--- src/rtl/parity_tally_if.sv ---
// Sample handshake between the odd_even classifier and parity_tally.
// The classifier side is the master; the tally stage is the slave.
interface parity_tally_if;
    logic in_valid;
    logic even;
    logic odd;
    logic in_ready;

    modport master (
        output in_valid,
        output even,
        output odd,
        input  in_ready
    );

    modport slave (
        input  in_valid,
        input  even,
        input  odd,
        output in_ready
    );
endinterface

--- src/rtl/parity_tally.sv ---
// Frame statistics over classifier flags: even/odd/illegal counts and the
// longest same-parity run, reported once per FRAME_LEN accepted samples.
module parity_tally #(
    parameter  int FRAME_LEN = 10,
    localparam int CNT_W     = $clog2(FRAME_LEN + 1)
) (
    input  logic                 clk,
    input  logic                 rst_n,
    input  logic                 start,
    input  logic                 clear,
    parity_tally_if.slave        smp,
    output logic [CNT_W-1:0]     even_count,
    output logic [CNT_W-1:0]     odd_count,
    output logic [CNT_W-1:0]     err_count,
    output logic [CNT_W-1:0]     max_run,
    output logic                 frame_done,
    output logic                 busy
);

    typedef enum logic [1:0] {
        IDLE,
        COUNT,
        REPORT
    } state_t;

    localparam logic [CNT_W-1:0] FULL = CNT_W'(FRAME_LEN);
    localparam logic [CNT_W-1:0] LAST = CNT_W'(FRAME_LEN - 1);

    state_t state;
    state_t state_nxt;

    logic [CNT_W-1:0] sample_cnt;
    logic [CNT_W-1:0] even_cnt;
    logic [CNT_W-1:0] odd_cnt;
    logic [CNT_W-1:0] err_cnt;
    logic [CNT_W-1:0] run_len;
    logic [CNT_W-1:0] max_run_int;
    logic             last_par;

    logic [CNT_W-1:0] even_nxt;
    logic [CNT_W-1:0] odd_nxt;
    logic [CNT_W-1:0] err_nxt;
    logic [CNT_W-1:0] run_nxt;
    logic [CNT_W-1:0] max_nxt;
    logic             accept;
    logic             is_err;
    logic             frame_end;

    function automatic logic [CNT_W-1:0] sat_inc(input logic [CNT_W-1:0] v,
                                                 input logic en);
        return (en && (v < FULL)) ? v + CNT_W'(1) : v;
    endfunction

    assign smp.in_ready = (state == COUNT);
    assign busy         = (state != IDLE);

    always_comb begin
        is_err    = (smp.even == smp.odd);
        accept    = smp.in_valid && (state == COUNT);
        frame_end = accept && (sample_cnt == LAST);
        even_nxt  = sat_inc(even_cnt, smp.even & ~smp.odd);
        odd_nxt   = sat_inc(odd_cnt, smp.odd & ~smp.even);
        err_nxt   = sat_inc(err_cnt, is_err);
        // run_len is nonzero exactly when the previous accepted sample in this
        // frame was legal, so it doubles as the "previous legal" flag.
        if (is_err) begin
            run_nxt = '0;
        end else if ((run_len != '0) && (smp.odd == last_par)) begin
            run_nxt = sat_inc(run_len, 1'b1);
        end else begin
            run_nxt = CNT_W'(1);
        end
        max_nxt = (run_nxt > max_run_int) ? run_nxt : max_run_int;
    end

    always_comb begin
        state_nxt = state;
        case (state)
            IDLE:    if (start) state_nxt = COUNT;
            COUNT:   if (frame_end) state_nxt = REPORT;
            REPORT:  state_nxt = COUNT;
            default: state_nxt = IDLE;
        endcase
        if (clear) begin
            state_nxt = IDLE;
        end
    end

    always_ff @(posedge clk) begin
        if (!rst_n) begin
            state       <= IDLE;
            sample_cnt  <= '0;
            even_cnt    <= '0;
            odd_cnt     <= '0;
            err_cnt     <= '0;
            run_len     <= '0;
            max_run_int <= '0;
            last_par    <= 1'b0;
            even_count  <= '0;
            odd_count   <= '0;
            err_count   <= '0;
            max_run     <= '0;
            frame_done  <= 1'b0;
        end else begin
            state      <= state_nxt;
            frame_done <= 1'b0;
            if (clear) begin
                sample_cnt  <= '0;
                even_cnt    <= '0;
                odd_cnt     <= '0;
                err_cnt     <= '0;
                run_len     <= '0;
                max_run_int <= '0;
                last_par    <= 1'b0;
            end else if (frame_end) begin
                even_count  <= even_nxt;
                odd_count   <= odd_nxt;
                err_count   <= err_nxt;
                max_run     <= max_nxt;
                frame_done  <= 1'b1;
                sample_cnt  <= '0;
                even_cnt    <= '0;
                odd_cnt     <= '0;
                err_cnt     <= '0;
                run_len     <= '0;
                max_run_int <= '0;
                last_par    <= 1'b0;
            end else if (accept) begin
                sample_cnt  <= sample_cnt + CNT_W'(1);
                even_cnt    <= even_nxt;
                odd_cnt     <= odd_nxt;
                err_cnt     <= err_nxt;
                run_len     <= run_nxt;
                max_run_int <= max_nxt;
                last_par    <= smp.odd;
            end
        end
    end

endmodule
--- src/flat_wrapper.sv ---
// flat-port wrapper written by rule: the top's interface ports become plain ports
module parity_tally_flat 
#(
    parameter  int FRAME_LEN = 10,
    localparam int CNT_W     = $clog2(FRAME_LEN + 1)
)
  (clk, rst_n, start, clear, even_count, odd_count, err_count, max_run, frame_done, busy, smp_in_valid, smp_even, smp_odd, smp_in_ready);
  parity_tally_if smp_i ();
  input  logic clk;
  input  logic rst_n;
  input  logic start;
  input  logic clear;
  output logic [CNT_W-1:0] even_count;
  output logic [CNT_W-1:0] odd_count;
  output logic [CNT_W-1:0] err_count;
  output logic [CNT_W-1:0] max_run;
  output logic frame_done;
  output logic busy;
  input wire logic [$bits(smp_i.in_valid)-1:0] smp_in_valid;
  input wire logic [$bits(smp_i.even)-1:0] smp_even;
  input wire logic [$bits(smp_i.odd)-1:0] smp_odd;
  output wire logic [$bits(smp_i.in_ready)-1:0] smp_in_ready;
  assign smp_i.in_valid = smp_in_valid;
  assign smp_i.even = smp_even;
  assign smp_i.odd = smp_odd;
  assign smp_in_ready = smp_i.in_ready;
  parity_tally #(.FRAME_LEN(FRAME_LEN)) u_core (.clk(clk), .rst_n(rst_n), .start(start), .clear(clear), .smp(smp_i), .even_count(even_count), .odd_count(odd_count), .err_count(err_count), .max_run(max_run), .frame_done(frame_done), .busy(busy));
endmodule
--- config.mk ---
export PLATFORM = ihp-sg13g2
export DESIGN_NAME = parity_tally_flat
export DESIGN_NICKNAME = d
export VERILOG_FILES = /design/src/rtl/parity_tally_if.sv /design/src/rtl/parity_tally.sv /design/src/flat_wrapper.sv
export SDC_FILE = /design/constraint.sdc
export NUM_CORES = 1
export LEC_CHECK = 0
export BUFFER_PORTS_ARGS = -buffer_cell sg13g2_buf_2
export CORE_MARGIN = 20
export CORE_UTILIZATION = 25
export DETAILED_ROUTE_END_ITERATION = 6
export GPL_ROUTABILITY_DRIVEN = 0
export REMOVE_ABC_BUFFERS = 1
export SLEW_MARGIN = 15
export SYNTH_ARGS = -nofsm -noshare
export SYNTH_HDL_FRONTEND = slang
export SYNTH_SLANG_ARGS = --single-unit
--- constraint.sdc ---
create_clock -name clk -period 1.8 [get_ports clk]
set_clock_uncertainty 0.05 [all_clocks]
set_input_delay 0.18 -clock clk [delete_from_list [all_inputs] [get_ports clk]]
set_output_delay 0.18 -clock clk [all_outputs]
set_load 0.01 [all_outputs]
=== Word level (Yosys, flattened, before mapping) ===
Index checks and enable logic that the tools add are counted.

* Add/sub/neg operators: 5
* Order comparisons: 5
* Equal/unequal tests: 7
* Mux-type cells: 11
* Bitwise logic cells: 6
* Reduce and logical (&&, ||, !) cells: 13

{| class="wikitable"
|+ Operator list
! cell !! number
|-
| 4-bit 2-to-1 mux || 7
|-
| 4-bit by 1-bit adder with 4-bit output, second input constant || 5
|-
| 4-bit less-than comparator, second input constant || 4
|-
| 1-bit logical AND || 6
|-
| 2-bit one-hot mux with 3 select lines || 1
|-
| 4-bit == test, second input constant || 1
|-
| 4-bit > comparator || 1
|-
| 2-bit 2-to-1 mux || 2
|-
| 1-bit NOT || 4
|-
| 2-bit AND reduction || 2
|-
| 4-bit nonzero test || 1
|-
| 3-bit OR reduction || 1
|-
| 1-bit bitwise AND || 2
|-
| 1-bit == test || 2
|-
| 2-bit by 1-bit == test with 1-bit output, second input constant || 1
|-
| 2-bit == test, second input constant || 1
|-
| 2-bit zero test || 1
|-
| 2-bit by 1-bit != test with 1-bit output, second input constant || 1
|-
| 2-bit != test, second input constant || 1
|-
| 2-bit nonzero test || 1
|-
| 2-bit OR reduction || 1
|-
| 1-bit 2-to-1 mux || 1
|}

* Flip-flop bits (word level): 44
* Bits of input ports: 7
* Output and inout port bits: 19
* Word-level logic and storage cells: 60

=== Longest topological paths before layout ===
Gate-level depths: netlist of run 1.

* Depth in word-level cells: 6
* Mapped depth: 9
* Mapped depth without buffers: 7

=== Least setup slack after synthesis of run 1 ===
OpenSTA, ideal clock, no wires.

* Kind: in2reg
* Start: input port smp_odd
* End: register u_core.max_run_int[2]
* Library setup time: 122 ps
* Data arrival time: 1103 ps
* Data required time: 1628 ps
* Path slack: 525 ps
* Stages: 7
* Path buffers: 0
* Cells stage by stage: nand2b_2 -> mux2_1 -> or3_1 -> a221oi_1 -> o21ai_1 -> a21oi_2 -> mux2_1

* Longest elaborated chain between the ends: 6
* Elaborated cells on any way between the ends: 7
* Those cells by class: order compare: 1; eq/ne: 2; mux: 3; reduce/logical: 1

{| class="wikitable"
|+ RTL lines
! item !! line !! RTL
|-
| start, declared || flat_wrapper.sv:21 || <nowiki>input wire logic [$bits(smp_i.odd)-1:0] smp_odd;</nowiki>
|-
| 1-bit == test || parity_tally.sv:68 || <nowiki>end else if ((run_len != '0) && (smp.odd == last_par)) begin</nowiki>
|-
| 1-bit logical AND || parity_tally.sv:68 ||
|-
| 4-bit 2-to-1 mux || parity_tally.sv:68 ||
|-
| 4-bit 2-to-1 mux * || parity_tally.sv:66 || <nowiki>if (is_err) begin</nowiki>
|-
| 4-bit > comparator || parity_tally.sv:73 || <nowiki>max_nxt = (run_nxt > max_run_int) ? run_nxt : max_run_int;</nowiki>
|-
| 4-bit 2-to-1 mux * || parity_tally.sv:73 ||
|-
| end signal, assigned || parity_tally.sv:134 || <nowiki>max_run_int <= max_nxt;</nowiki>
|-
| end, declared || parity_tally.sv:37 || <nowiki>logic [CNT_W-1:0] max_run_int;</nowiki>
|}

Mark *: on every way between the ends. The rest lies on a longest branch, timed or not.
A chain may end at the register's enable or synchronous reset.

=== Worst setup path in the final report of run 1 ===
* Start: register u_core.state[1]
* End: register u_core.max_run[1]

* Longest elaborated chain between the ends: 4

{| class="wikitable"
|+ RTL lines
! item !! line !! RTL
|-
| start, declared || parity_tally.sv:29 || <nowiki>state_t state;</nowiki>
|-
| start signal, assigned || parity_tally.sv:105 || <nowiki>state <= state_nxt;</nowiki>
|-
| 2-bit by 1-bit == test with 1-bit output || parity_tally.sv:59 || <nowiki>accept = smp.in_valid && (state == COUNT);</nowiki>
|-
| 1-bit logical AND || parity_tally.sv:59 ||
|-
| 1-bit logical AND || parity_tally.sv:60 || <nowiki>frame_end = accept && (sample_cnt == LAST);</nowiki>
|-
| 2-bit AND reduction (no source line) || n/a ||
|-
| end signal, assigned || parity_tally.sv:119 || <nowiki>max_run <= max_nxt;</nowiki>
|-
| end, declared || parity_tally.sv:15 || <nowiki>output logic [CNT_W-1:0] max_run,</nowiki>
|}

Every way passes these cells.

==> metrics.yaml, run 1 <==
worst_setup_path:
  cp_top_family: "simple AND/OR/NAND/NOR gates"
  reg2reg_depth: 7
  reg2reg_from: "u_core.state[1]$_SDFFE_PP0P_"
  path_class: "flip-flop to flip-flop"
  crit_slowest_cell: "nand2b_1"
  slowest_delay_ps: 250
  required_ps: 1850
  reg2reg_slack_ps: 340
  critPathArrivalTime_ps: 1510
  cp_cell_sequence: "nand3b_1 > or2_1 > nor3_2 > nand2b_1 > buf_1 > a21o_1 > a21oi_1"
  start_kind: "flip-flop"
  cp_num_cells: 7
  crit_end: "u_core.max_run[1]$_SDFFE_PN0P_"
  critPathCaptureType: "flip-flop"
  cp-startpoint: "u_core.state[1]$_SDFFE_PP0P_"
  worst-path-max-fanout: 8
  r2r_end: "u_core.max_run[1]$_SDFFE_PN0P_"
  crit_buf_inv: 1
global_routing:
  antenna_found_initial: 0
  grt.overflow.total: 0
  grt_pass1_wl_mm: 12.2
  grt_max_degree: 9
  first_global_vias: 1976
  grt_usage_pct: 3.74
die:
  rows: 34
  die_area_mm2: 0.0295
  die_w_um: 172
  die_h_um: 172
  start_util_pct: 25.7
  pin_count: 26
  taps: 0
  core_mm2: 0.0169
cts:
  path_clk_slew_ps: 40
  hold_buffers: 0
  cts_made_buffers: 9
  ctsLongestPathBuffers: 2
  clock_sinks: 44
  cts_max_level: 3
  root_buffer: "buf_4"
  postCtsSetupBuffers: 0
  insertion_delay_ps: 230
  post_cts_resized: 0
  tritoncts: "done"
yosys:
  synth_common_cells: "52 x nor2_1, 44 x dfrbpq_1, 20 x nand2_1, 20 x o21ai_1"
  yosys.area.top_type: "dfrbpq_1"
  synth_most_common_cell: "nor2_1"
  ys.warnings.count: 1
  synth_area_leaders: "dfrbpq_1 50%, nor2_1 8.7%, xnor2_1 5.0%, o21ai_1 4.2%, nor3_2 3.8%"
  yosysTopAreaCellShare_pct: 49.6
  ys_seq_area_share_pct: 49.6
  ys_types: 33
  synth_ff_type: "dfrbpq_1"
  synth-seq-cells: 44
  synth_area_per_cell_um2: 16.3
  synth_cells: 266
  syn-cell-area_mm2: 0.00435
timing:
  worst_slack_ps: 339
  worst_slew_pin_slew_ps: 242
  setup_tns_ps: 0
  hold_viol: 0
  drv_fanout: 0
  hold_ws_ps: 89.2
  max_slew_margin_pct: 90.4
  finalSetupViolations: 0
  period_minus_slack_ps: 1460
  rsz0062_at_grt: "no"
  post-route-period-util_pct: 81.2
  slew_viol_final: 0
  fmax_ghz: 0.685
drt:
  wl_per_cell_um: 22.0
  drtIter0Drc: 86
  first_pass_iters: 4
  vias_per_cell: 5.56
  vias: 1940
  antenna_left: 0
  routed_wirelength_mm: 7.70
  drc: 0
final_layout:
  antenna_cells: 0
  num-nets-final: 354
  drive_gt1_share_pct: 13.8
  syn_to_final_growth_pct: 15.5
  post-route-util_pct: 29.7
flow_run:
  maxCapViolations: 0
placed_design:
  port_buffers: 25
  dp_hpwl_mm: 6.03
  pre_cts_ws_ps: 322
pwr:
  max-vdd-ir-drop_v: 0.00327
  p_leak_uw: 0.747
  power_density_mw_per_mm2: 359
  finalPower_uw: 1800
min_path:
  hold_path_class: "input pin to flip-flop"
run_status:
  status: "finished clean"
## logic make-up after synthesis
kind of cell,Yosys count,share of synthesized area [%]
AND/OR/NAND/NOR,133,27.6
AO/OA/AOI/OAI,47,10.9
flip-flops,44,49.6
XOR/XNOR,23,7.68
buffers and inverters,16,3.13
multiplexers,2,0.835
other,1,0.167
## area by class of cell
| type | instances | area (um^2) |
|---|---|---|
| clock buffer | 9 | 131 |
| clock inverter | 4 | 21.8 |
| fill | 1177 | 11900 |
| inverter | 6 | 32.7 |
| multi-input combinational | 205 | 2050 |
| sequential | 44 | 2160 |
| tie | 44 | 319 |
| timing repair buffer | 37 | 314 |
## registers in the layout, summed over array words and instances (netlist names)
name	cells
u_core.run_len	4
u_core.frame_done	1
u_core.err_count	4
u_core.sample_cnt	4
u_core.last_par	1
u_core.max_run	4
u_core.odd_cnt	4
u_core.even_cnt	4
u_core.max_run_int	4
u_core.err_cnt	4
u_core.state	2
u_core.even_count	4
u_core.odd_count	4
## how the worst min path moves through the flow
stage | end | cells after the start | slack (ps) | startpoint
after floorplan | u_core.err_count[3]$_SDFFE_PN0P_ | 2 | 220 | rst_n
after global placement | u_core.even_cnt[3]$_SDFFE_PP0P_ | 2 | 240 | u_core.even_cnt[3]$_SDFFE_PP0P_
after detailed placement | u_core.even_cnt[3]$_SDFFE_PP0P_ | 2 | 240 | u_core.even_cnt[3]$_SDFFE_PP0P_
after CTS | u_core.last_par$_SDFFE_PP0P_ | 3 | 80 | smp_odd
after global routing | u_core.last_par$_SDFFE_PP0P_ | 3 | 90 | smp_odd
final | u_core.last_par$_SDFFE_PP0P_ | 3 | 90 | smp_odd
## power by group
group	internal [uW]	switching (uW)	total [uW]
combinational	19.8	45.2	65.0
sequential	1320	2.00	1320
clock	190	221	412
total	1530	268	1800
## placed cells by master, fill, tap and decap left out, types with 7 or more instances in the layout
cell type / count
inv_1: 10
nor2_1: 52
xor2_1: 8
xnor2_1: 15
a21o_1: 7
nand2_1: 20
dfrbpq_1: 44
nand3_1: 10
buf_2: 25
buf_4: 9
o21ai_1: 20
a21oi_1: 15
nor3_2: 10
buf_1: 12
tiehi: 44
and2_1: 8
## layer usage
layer	vias to the layer above	wire [um]	share of wire, %	global-route usage [%]
Metal5	-	0	0	0
Metal4	0	172	2.2	0
Metal3	23	3000	39	5.34
Metal2	868	4520	59	10.2
Metal1	1049	-	-	-
## stage by stage
stage,instances,cell area [um^2]
after floorplan,299,4550
after global placement,336,4870
after detailed placement,336,4870
after CTS,349,5020
after global routing,349,5020
final,349,5020
## worst min-delay path: stages
cell and delay [ps]:
buf_2 70, nand2_1 30, a21oi_1 50
(Power assumes the default switching activity.)
==> run 2: changes to the inputs <==
--- a/config.mk
+++ b/config.mk
@@ -5,6 +5,7 @@
 export SDC_FILE = /design/constraint.sdc
 export NUM_CORES = 1
 export LEC_CHECK = 0
+export ABC_AREA = 1
 export BUFFER_PORTS_ARGS = -buffer_cell sg13g2_buf_2
 export CORE_MARGIN = 20
 export CORE_UTILIZATION = 25
==> constraint.sdc (replaced) <==
create_clock -name clk -period 1.35 [get_ports clk]
set_clock_uncertainty 0.05 [all_clocks]
set_input_delay 0.135 -clock clk [delete_from_list [all_inputs] [get_ports clk]]
set_output_delay 0.135 -clock clk [all_outputs]
set_load 0.01 [all_outputs]
==> run 2 against run 1 <==
Effect of this change:
- synthesized cell count fell by 3.0%
- combinational power grew 82%
- register-to-register slack got worse by 220 ps
- cell area decreased by 1.5%
- first-iteration DRC count fell by 20%
- sequential share of layout area rose by 0.81 points
- sequential power rose by 34%
- largest cell class unchanged
- global-route usage shrank 0.071 points
- routed wire length is 5.1% lower
- die area is 5.1% lower
- clock power increased by 33%
==> metrics.yaml, run 2 <==
yosys:
  synth_area_leaders: "dfrbpq_1 53%, a21oi_1 7.6%, nand2_1 6.6%, o21ai_1 5.6%, nor2_1 4.1%"
  synth_common_cells: "44 x dfrbpq_1, 37 x nand2_1, 34 x a21oi_1, 25 x inv_1, 25 x o21ai_1"
  yosys.area.top_type: "dfrbpq_1"
  syn-cell-area_mm2: 0.00406
  ys_seq_area_share_pct: 53.2
  synth-seq-cells: 44
  ys.warnings.count: 1
  ys_types: 25
  synth_cells: 258
  synth_area_per_cell_um2: 15.7
  synth_ff_type: "dfrbpq_1"
  yosysTopAreaCellShare_pct: 53.2
  synth_most_common_cell: "dfrbpq_1"
cts:
  insertion_delay_ps: 230
  cts_max_level: 3
  ctsLongestPathBuffers: 2
  root_buffer: "buf_4"
  path_clk_slew_ps: 40
  cts_made_buffers: 9
  clock_sinks: 44
  tritoncts: "done"
die:
  die_w_um: 167
  die_h_um: 167
  die_area_mm2: 0.0280
  taps: 0
  start_util_pct: 26.4
  core_mm2: 0.0154
  rows: 32
  pin_count: 26
drt:
  wl_per_cell_um: 20.1
  routed_wirelength_mm: 7.30
  drc: 0
  metal3_length_mm: 3.01
  antenna_left: 0
  first_pass_iters: 4
  vias_per_cell: 5.18
  drtIter0Drc: 69
  vias: 1882
  wl_metal2_mm: 4.20
  wl_metal4_um: 91
global_routing:
  antenna_found_initial: 0
  grt_pass1_wl_mm: 11.6
  first_global_vias: 1875
  grt_usage_pct: 3.67
  grt.overflow.total: 0
  grt_max_degree: 9
final_layout:
  post-route-util_pct: 32.1
  num-nets-final: 368
  layout_common_cells: "44 x tiehi, 40 x dfrbpq_1, 35 x nand2_1"
  seqCellArea_mm2: 0.00216
  layout_commonest_cell: "tiehi"
  drive_gt1_share_pct: 18.7
  multiInputGateArea_mm2: 0.00164
  syn_to_final_growth_pct: 21.9
  n_fill_cell: 1060
  antenna_cells: 0
timing:
  post-route-period-util_pct: 91.5
  max_slew_margin_pct: 91.8
  worst_slack_ps: 115
  drv_fanout: 0
  worst_slew_pin_slew_ps: 205
  fmax_ghz: 0.810
  period_minus_slack_ps: 1240
  hold_viol: 0
  finalSetupViolations: 0
  rsz0062_at_grt: "yes"
  slew_viol_final: 0
worst_setup_path:
  slowest_delay_ps: 200
  cp_cell_sequence: "inv_2 > nor2_2 > nand2_2 > inv_4 > nand2_2 > nor4_2 > nand2b_2 > inv_4 > buf_4 > o21ai_1 > a21oi_1"
  start_kind: "flip-flop"
  worst-path-max-fanout: 8
  required_ps: 1410
  critPathArrivalTime_ps: 1290
  critPathCaptureType: "flip-flop"
  crit_buf_inv: 4
  crit_slowest_cell: "dfrbpq_1"
  path_class: "flip-flop to flip-flop"
  cp_top_family: "simple AND/OR/NAND/NOR gates"
flow_run:
  maxCapViolations: 0
min_path:
  hold_path_class: "input pin to flip-flop"
placed_design:
  dp_hpwl_mm: 5.77
  pre_cts_ws_ps: 26.1
  port_buffers: 25
run_status:
  status: "finished clean"
pwr:
  p_leak_uw: 0.662
  max-vdd-ir-drop_v: 0.00298
  power_density_mw_per_mm2: 494
-- run 2: changes by cell type after synthesis, moves of 5 or more --
cell     change
xnor2_1      -6
a22oi_1      +8
a21o_1       -7
nor2_1      -29
o21ai_1      +5
nand2_1     +17
and2_1       -8
nor2b_1      -5
nor3_2       -9
inv_1       +19
nand2_2      +7
a21oi_1     +19
-- run 2: what timing repair did --
item,4_1_cts,5_1_grt
hold endpoints to repair,0,0
setup buffers,0,10
endpoints found under the setup margin,0,20
hold buffers,0,0
resized for setup,0,12
-- run 2: worst min-delay path, cell delays in order --
cell and delay [ps]:
buf_2 60, o21ai_1 90, a21oi_1 30
-- run 2: per-layer routing --
layer | GRT usage, % | share of wire [%]
Metal2 | 9.48 | 58
Metal3 | 5.66 | 41
Metal4 | 0 | 1.2
Metal5 | 0 | 0
-- run 2: final timing paths --
| check | slack [ps] | from | end | depth (start not counted) |
|---|---|---|---|---|
| setup reg to reg | 110 | u_core.state[0]$_SDFFE_PP0P_ | u_core.odd_count[0]$_SDFFE_PN0P_ | 11 |
| hold / removal | 60 | start | u_core.state[0]$_SDFFE_PP0P_ | 3 |
| hold reg to reg | 240 | u_core.state[0]$_SDFFE_PP0P_ | u_core.state[0]$_SDFFE_PP0P_ | 1 |
| setup / recovery | 110 | u_core.state[0]$_SDFFE_PP0P_ | u_core.odd_count[0]$_SDFFE_PN0P_ | 11 |
-- run 2: logic make-up (layout without fill, tap and decap cells) --
family                 Yosys count  count (layout)  synth area share [%]
AO/OA/AOI/OAI                   68              68                  15.6
XOR/XNOR                        13              13                  4.65
buffers and inverters           37              99                  6.58
flip-flops                      44              44                  53.2
other                            1              44                 0.179
AND/OR/NAND/NOR                 95              95                  19.8
-- run 2: cell type report --
cell class,instances,area share [%]
Sequential cell,44,43.7
Clock inverter,4,0.440
Tie cell,44,6.46
Inverter,30,3.78
Multi-Input combinational cell,176,33.1
Clock buffer,9,2.64
Timing Repair Buffer,56,9.83
-- run 2: metrics by stage --
stage	setup TNS, ps	total power (uW)	area (um^2)	instances	hold WS, ps
floorplan	0	1870	4280	294	172
global placement	0	1910	4670	340	230
detailed placement	0	1910	4670	340	229
CTS	0	2460	4830	353	47.0
global route	-30.6	2520	4940	363	47.3
finish	0	2440	4940	363	58.5
-- run 2: where the power goes --
group,internal (uW),switching [uW],total (uW)
sequential,1770,4.89,1770
clock,254,295,550
combinational,39.9,78.2,118
total,2060,378,2440
==> run 3: changes to the inputs <==
--- a/config.mk
+++ b/config.mk
@@ -6,10 +6,11 @@
 export NUM_CORES = 1
 export LEC_CHECK = 0
 export ABC_AREA = 1
-export BUFFER_PORTS_ARGS = -buffer_cell sg13g2_buf_2
 export CORE_MARGIN = 20
 export CORE_UTILIZATION = 25
+export CTS_CLUSTER_SIZE = 8
 export DETAILED_ROUTE_END_ITERATION = 6
+export DONT_BUFFER_PORTS = 1
 export GPL_ROUTABILITY_DRIVEN = 0
 export REMOVE_ABC_BUFFERS = 1
 export SLEW_MARGIN = 15
==> run 3 against run 2 <==
Effect of this change:
- critical path depth unchanged
- sequential power hardly changed
- count of clock-buffer cells in the layout is the same
- flip-flop and latch count unchanged
- combinational power fell by 11%
- clock power increased by 0.7%
- via count shrank 6.6%
- critical endpoint is now u_core.max_run[1]$_SDFFE_PN0P_
==> metrics.yaml, run 3 (same netlist as run 2, synthesis figures left out) <==
pwr:
  p_leak_uw: 0.675
  power_density_mw_per_mm2: 501
  max-vdd-ir-drop_v: 0.00317
timing:
  worst_slew_pin_slew_ps: 236
  fmax_ghz: 0.772
  finalSetupViolations: 0
  drv_fanout: 0
  hold_ws_ps: 7.99
  worst_slack_ps: 54.0
  post-route-period-util_pct: 96.0
  slew_viol_final: 0
  max_slew_margin_pct: 90.6
  hold_viol: 0
  period_minus_slack_ps: 1300
  rsz0062_at_grt: "yes"
worst_setup_path:
  crit_slowest_cell: "dfrbpq_2"
  required_ps: 1400
  slowest_delay_ps: 190
  reg2reg_slack_ps: 50
  reg2reg_from: "u_core.state[0]$_SDFFE_PP0P_"
  path_class: "flip-flop to flip-flop"
  r2r_end: "u_core.max_run[1]$_SDFFE_PN0P_"
  cp_cell_sequence: "inv_2 > nor2_2 > nand2_2 > inv_4 > nand2_2 > nor4_2 > nand2b_2 > nor2_2 > buf_1 > a21oi_1 > a21oi_1"
  worst-path-max-fanout: 4
  start_kind: "flip-flop"
  critPathCaptureType: "flip-flop"
  critPathArrivalTime_ps: 1350
  reg2reg_depth: 11
die:
  die_h_um: 167
  die_w_um: 167
  core_mm2: 0.0154
  start_util_pct: 26.4
  pin_count: 26
  rows: 32
  die_area_mm2: 0.0280
  taps: 0
cts:
  path_clk_slew_ps: 50
  insertion_delay_ps: 230
  cts_max_level: 3
  root_buffer: "buf_4"
  ctsLongestPathBuffers: 2
  cts_made_buffers: 9
  clock_sinks: 44
  tritoncts: "done"
global_routing:
  grt_usage_pct: 3.60
  grt_pass1_wl_mm: 11.2
  antenna_found_initial: 0
  grt.overflow.total: 0
  grt_max_degree: 11
  first_global_vias: 1776
drt:
  first_pass_iters: 4
  vias_per_cell: 5.16
  routed_wirelength_mm: 7.25
  wl_per_cell_um: 21.3
  vias: 1758
  antenna_left: 0
  drtIter0Drc: 45
  drc: 0
run_status:
  status: "finished clean"
placed_design:
  pre_cts_ws_ps: 43.8
  dp_hpwl_mm: 5.50
  dp.cells: 309
  port_buffers: 0
min_path:
  hold_path_class: "input pin to flip-flop"
  min_path_cells: 3
  hp-start: "clear"
  whs_endpoint: "u_core.state[0]$_SDFFE_PP0P_"
final_layout:
  num-nets-final: 346
  layout_commonest_cell: "tiehi"
  layout_common_cells: "44 x tiehi, 39 x dfrbpq_1, 36 x nand2_1"
  drive_gt1_share_pct: 12.6
  antenna_cells: 0
  n_fill_cell: 1023
  syn_to_final_growth_pct: 19.8
  finalNonFillerCells: 341
flow_run:
  maxCapViolations: 0
run 3: worst max-delay path by stage:
stage,startpoint,end,slack (ps),cells past startpoint
after floorplan,u_core.state[0]$_SDFFE_PP0P_,u_core.err_count[0]$_SDFFE_PN0P_,100,10
after detailed placement,u_core.state[0]$_SDFFE_PP0P_,u_core.odd_count[2]$_SDFFE_PN0P_,40,11
after CTS,rst_n,u_core.run_len[2]$_SDFFE_PP0P_,6,8
after global placement,u_core.run_len[1]$_SDFFE_PP0P_,u_core.max_run[2]$_SDFFE_PN0P_,70,12
final,u_core.state[0]$_SDFFE_PP0P_,u_core.max_run[1]$_SDFFE_PN0P_,50,11
after global routing,u_core.state[0]$_SDFFE_PP0P_,u_core.max_run[1]$_SDFFE_PN0P_,-20,11
run 3: timing repair:
action | CTS | global route
gates resized for setup | 0 | 15
hold endpoints to repair | 18 | 1
hold buffers | 12 | 1
endpoints found under the setup margin | 0 | 22
setup buffers | 0 | 7
run 3: critical path: cells and delay by family, from the launching register on:
| family | cells | cell delay, ps |
|---|---|---|
| flip-flops | 1 | 190 |
| AO/OA/AOI/OAI | 2 | 130 |
| AND/OR/NAND/NOR | 6 | 590 |
| buffers and inverters | 3 | 190 |
run 3: per-layer routing:
| layer | global-route usage (%) | up-vias | wire, um |
|---|---|---|---|
| Metal5 | 0 | - | 0 |
| Metal4 | 0 | 0 | 26 |
| Metal3 | 5.76 | 10 | 3120 |
| Metal2 | 9.03 | 739 | 4100 |
| Metal1 | - | 1009 | - |
run 3: through the flow:
stage | utilization (%) | setup TNS, ps | instance area [um^2] | power, uW
2_1_floorplan | - | 0 | 4280 | 1870
5_1_grt | 31.6 | -49.9 | 4860 | 2520
4_1_cts | 30.9 | 0 | 4760 | 2450
6_report | 31.6 | 0 | 4860 | 2430
3_5_place_dp | 28.7 | 0 | 4410 | 1890
3_3_place_gp | 28.7 | 0 | 4410 | 1890
run 3: cell type report:
cell class	instances	area [um^2]	area share, %
sequential	44	2160	44.5
multi-input combinational	176	1630	33.6
timing repair buffer	34	401	8.25
tie	44	319	6.57
inverter	30	189	3.88
clock buffer	9	131	2.69
clock inverter	4	21.8	0.448
run 3: where the power goes:
group | switching [uW] | total, uW | internal, uW
sequential | 4.77 | 1770 | 1770
combinational | 70.6 | 105 | 34.1
clock | 299 | 554 | 254
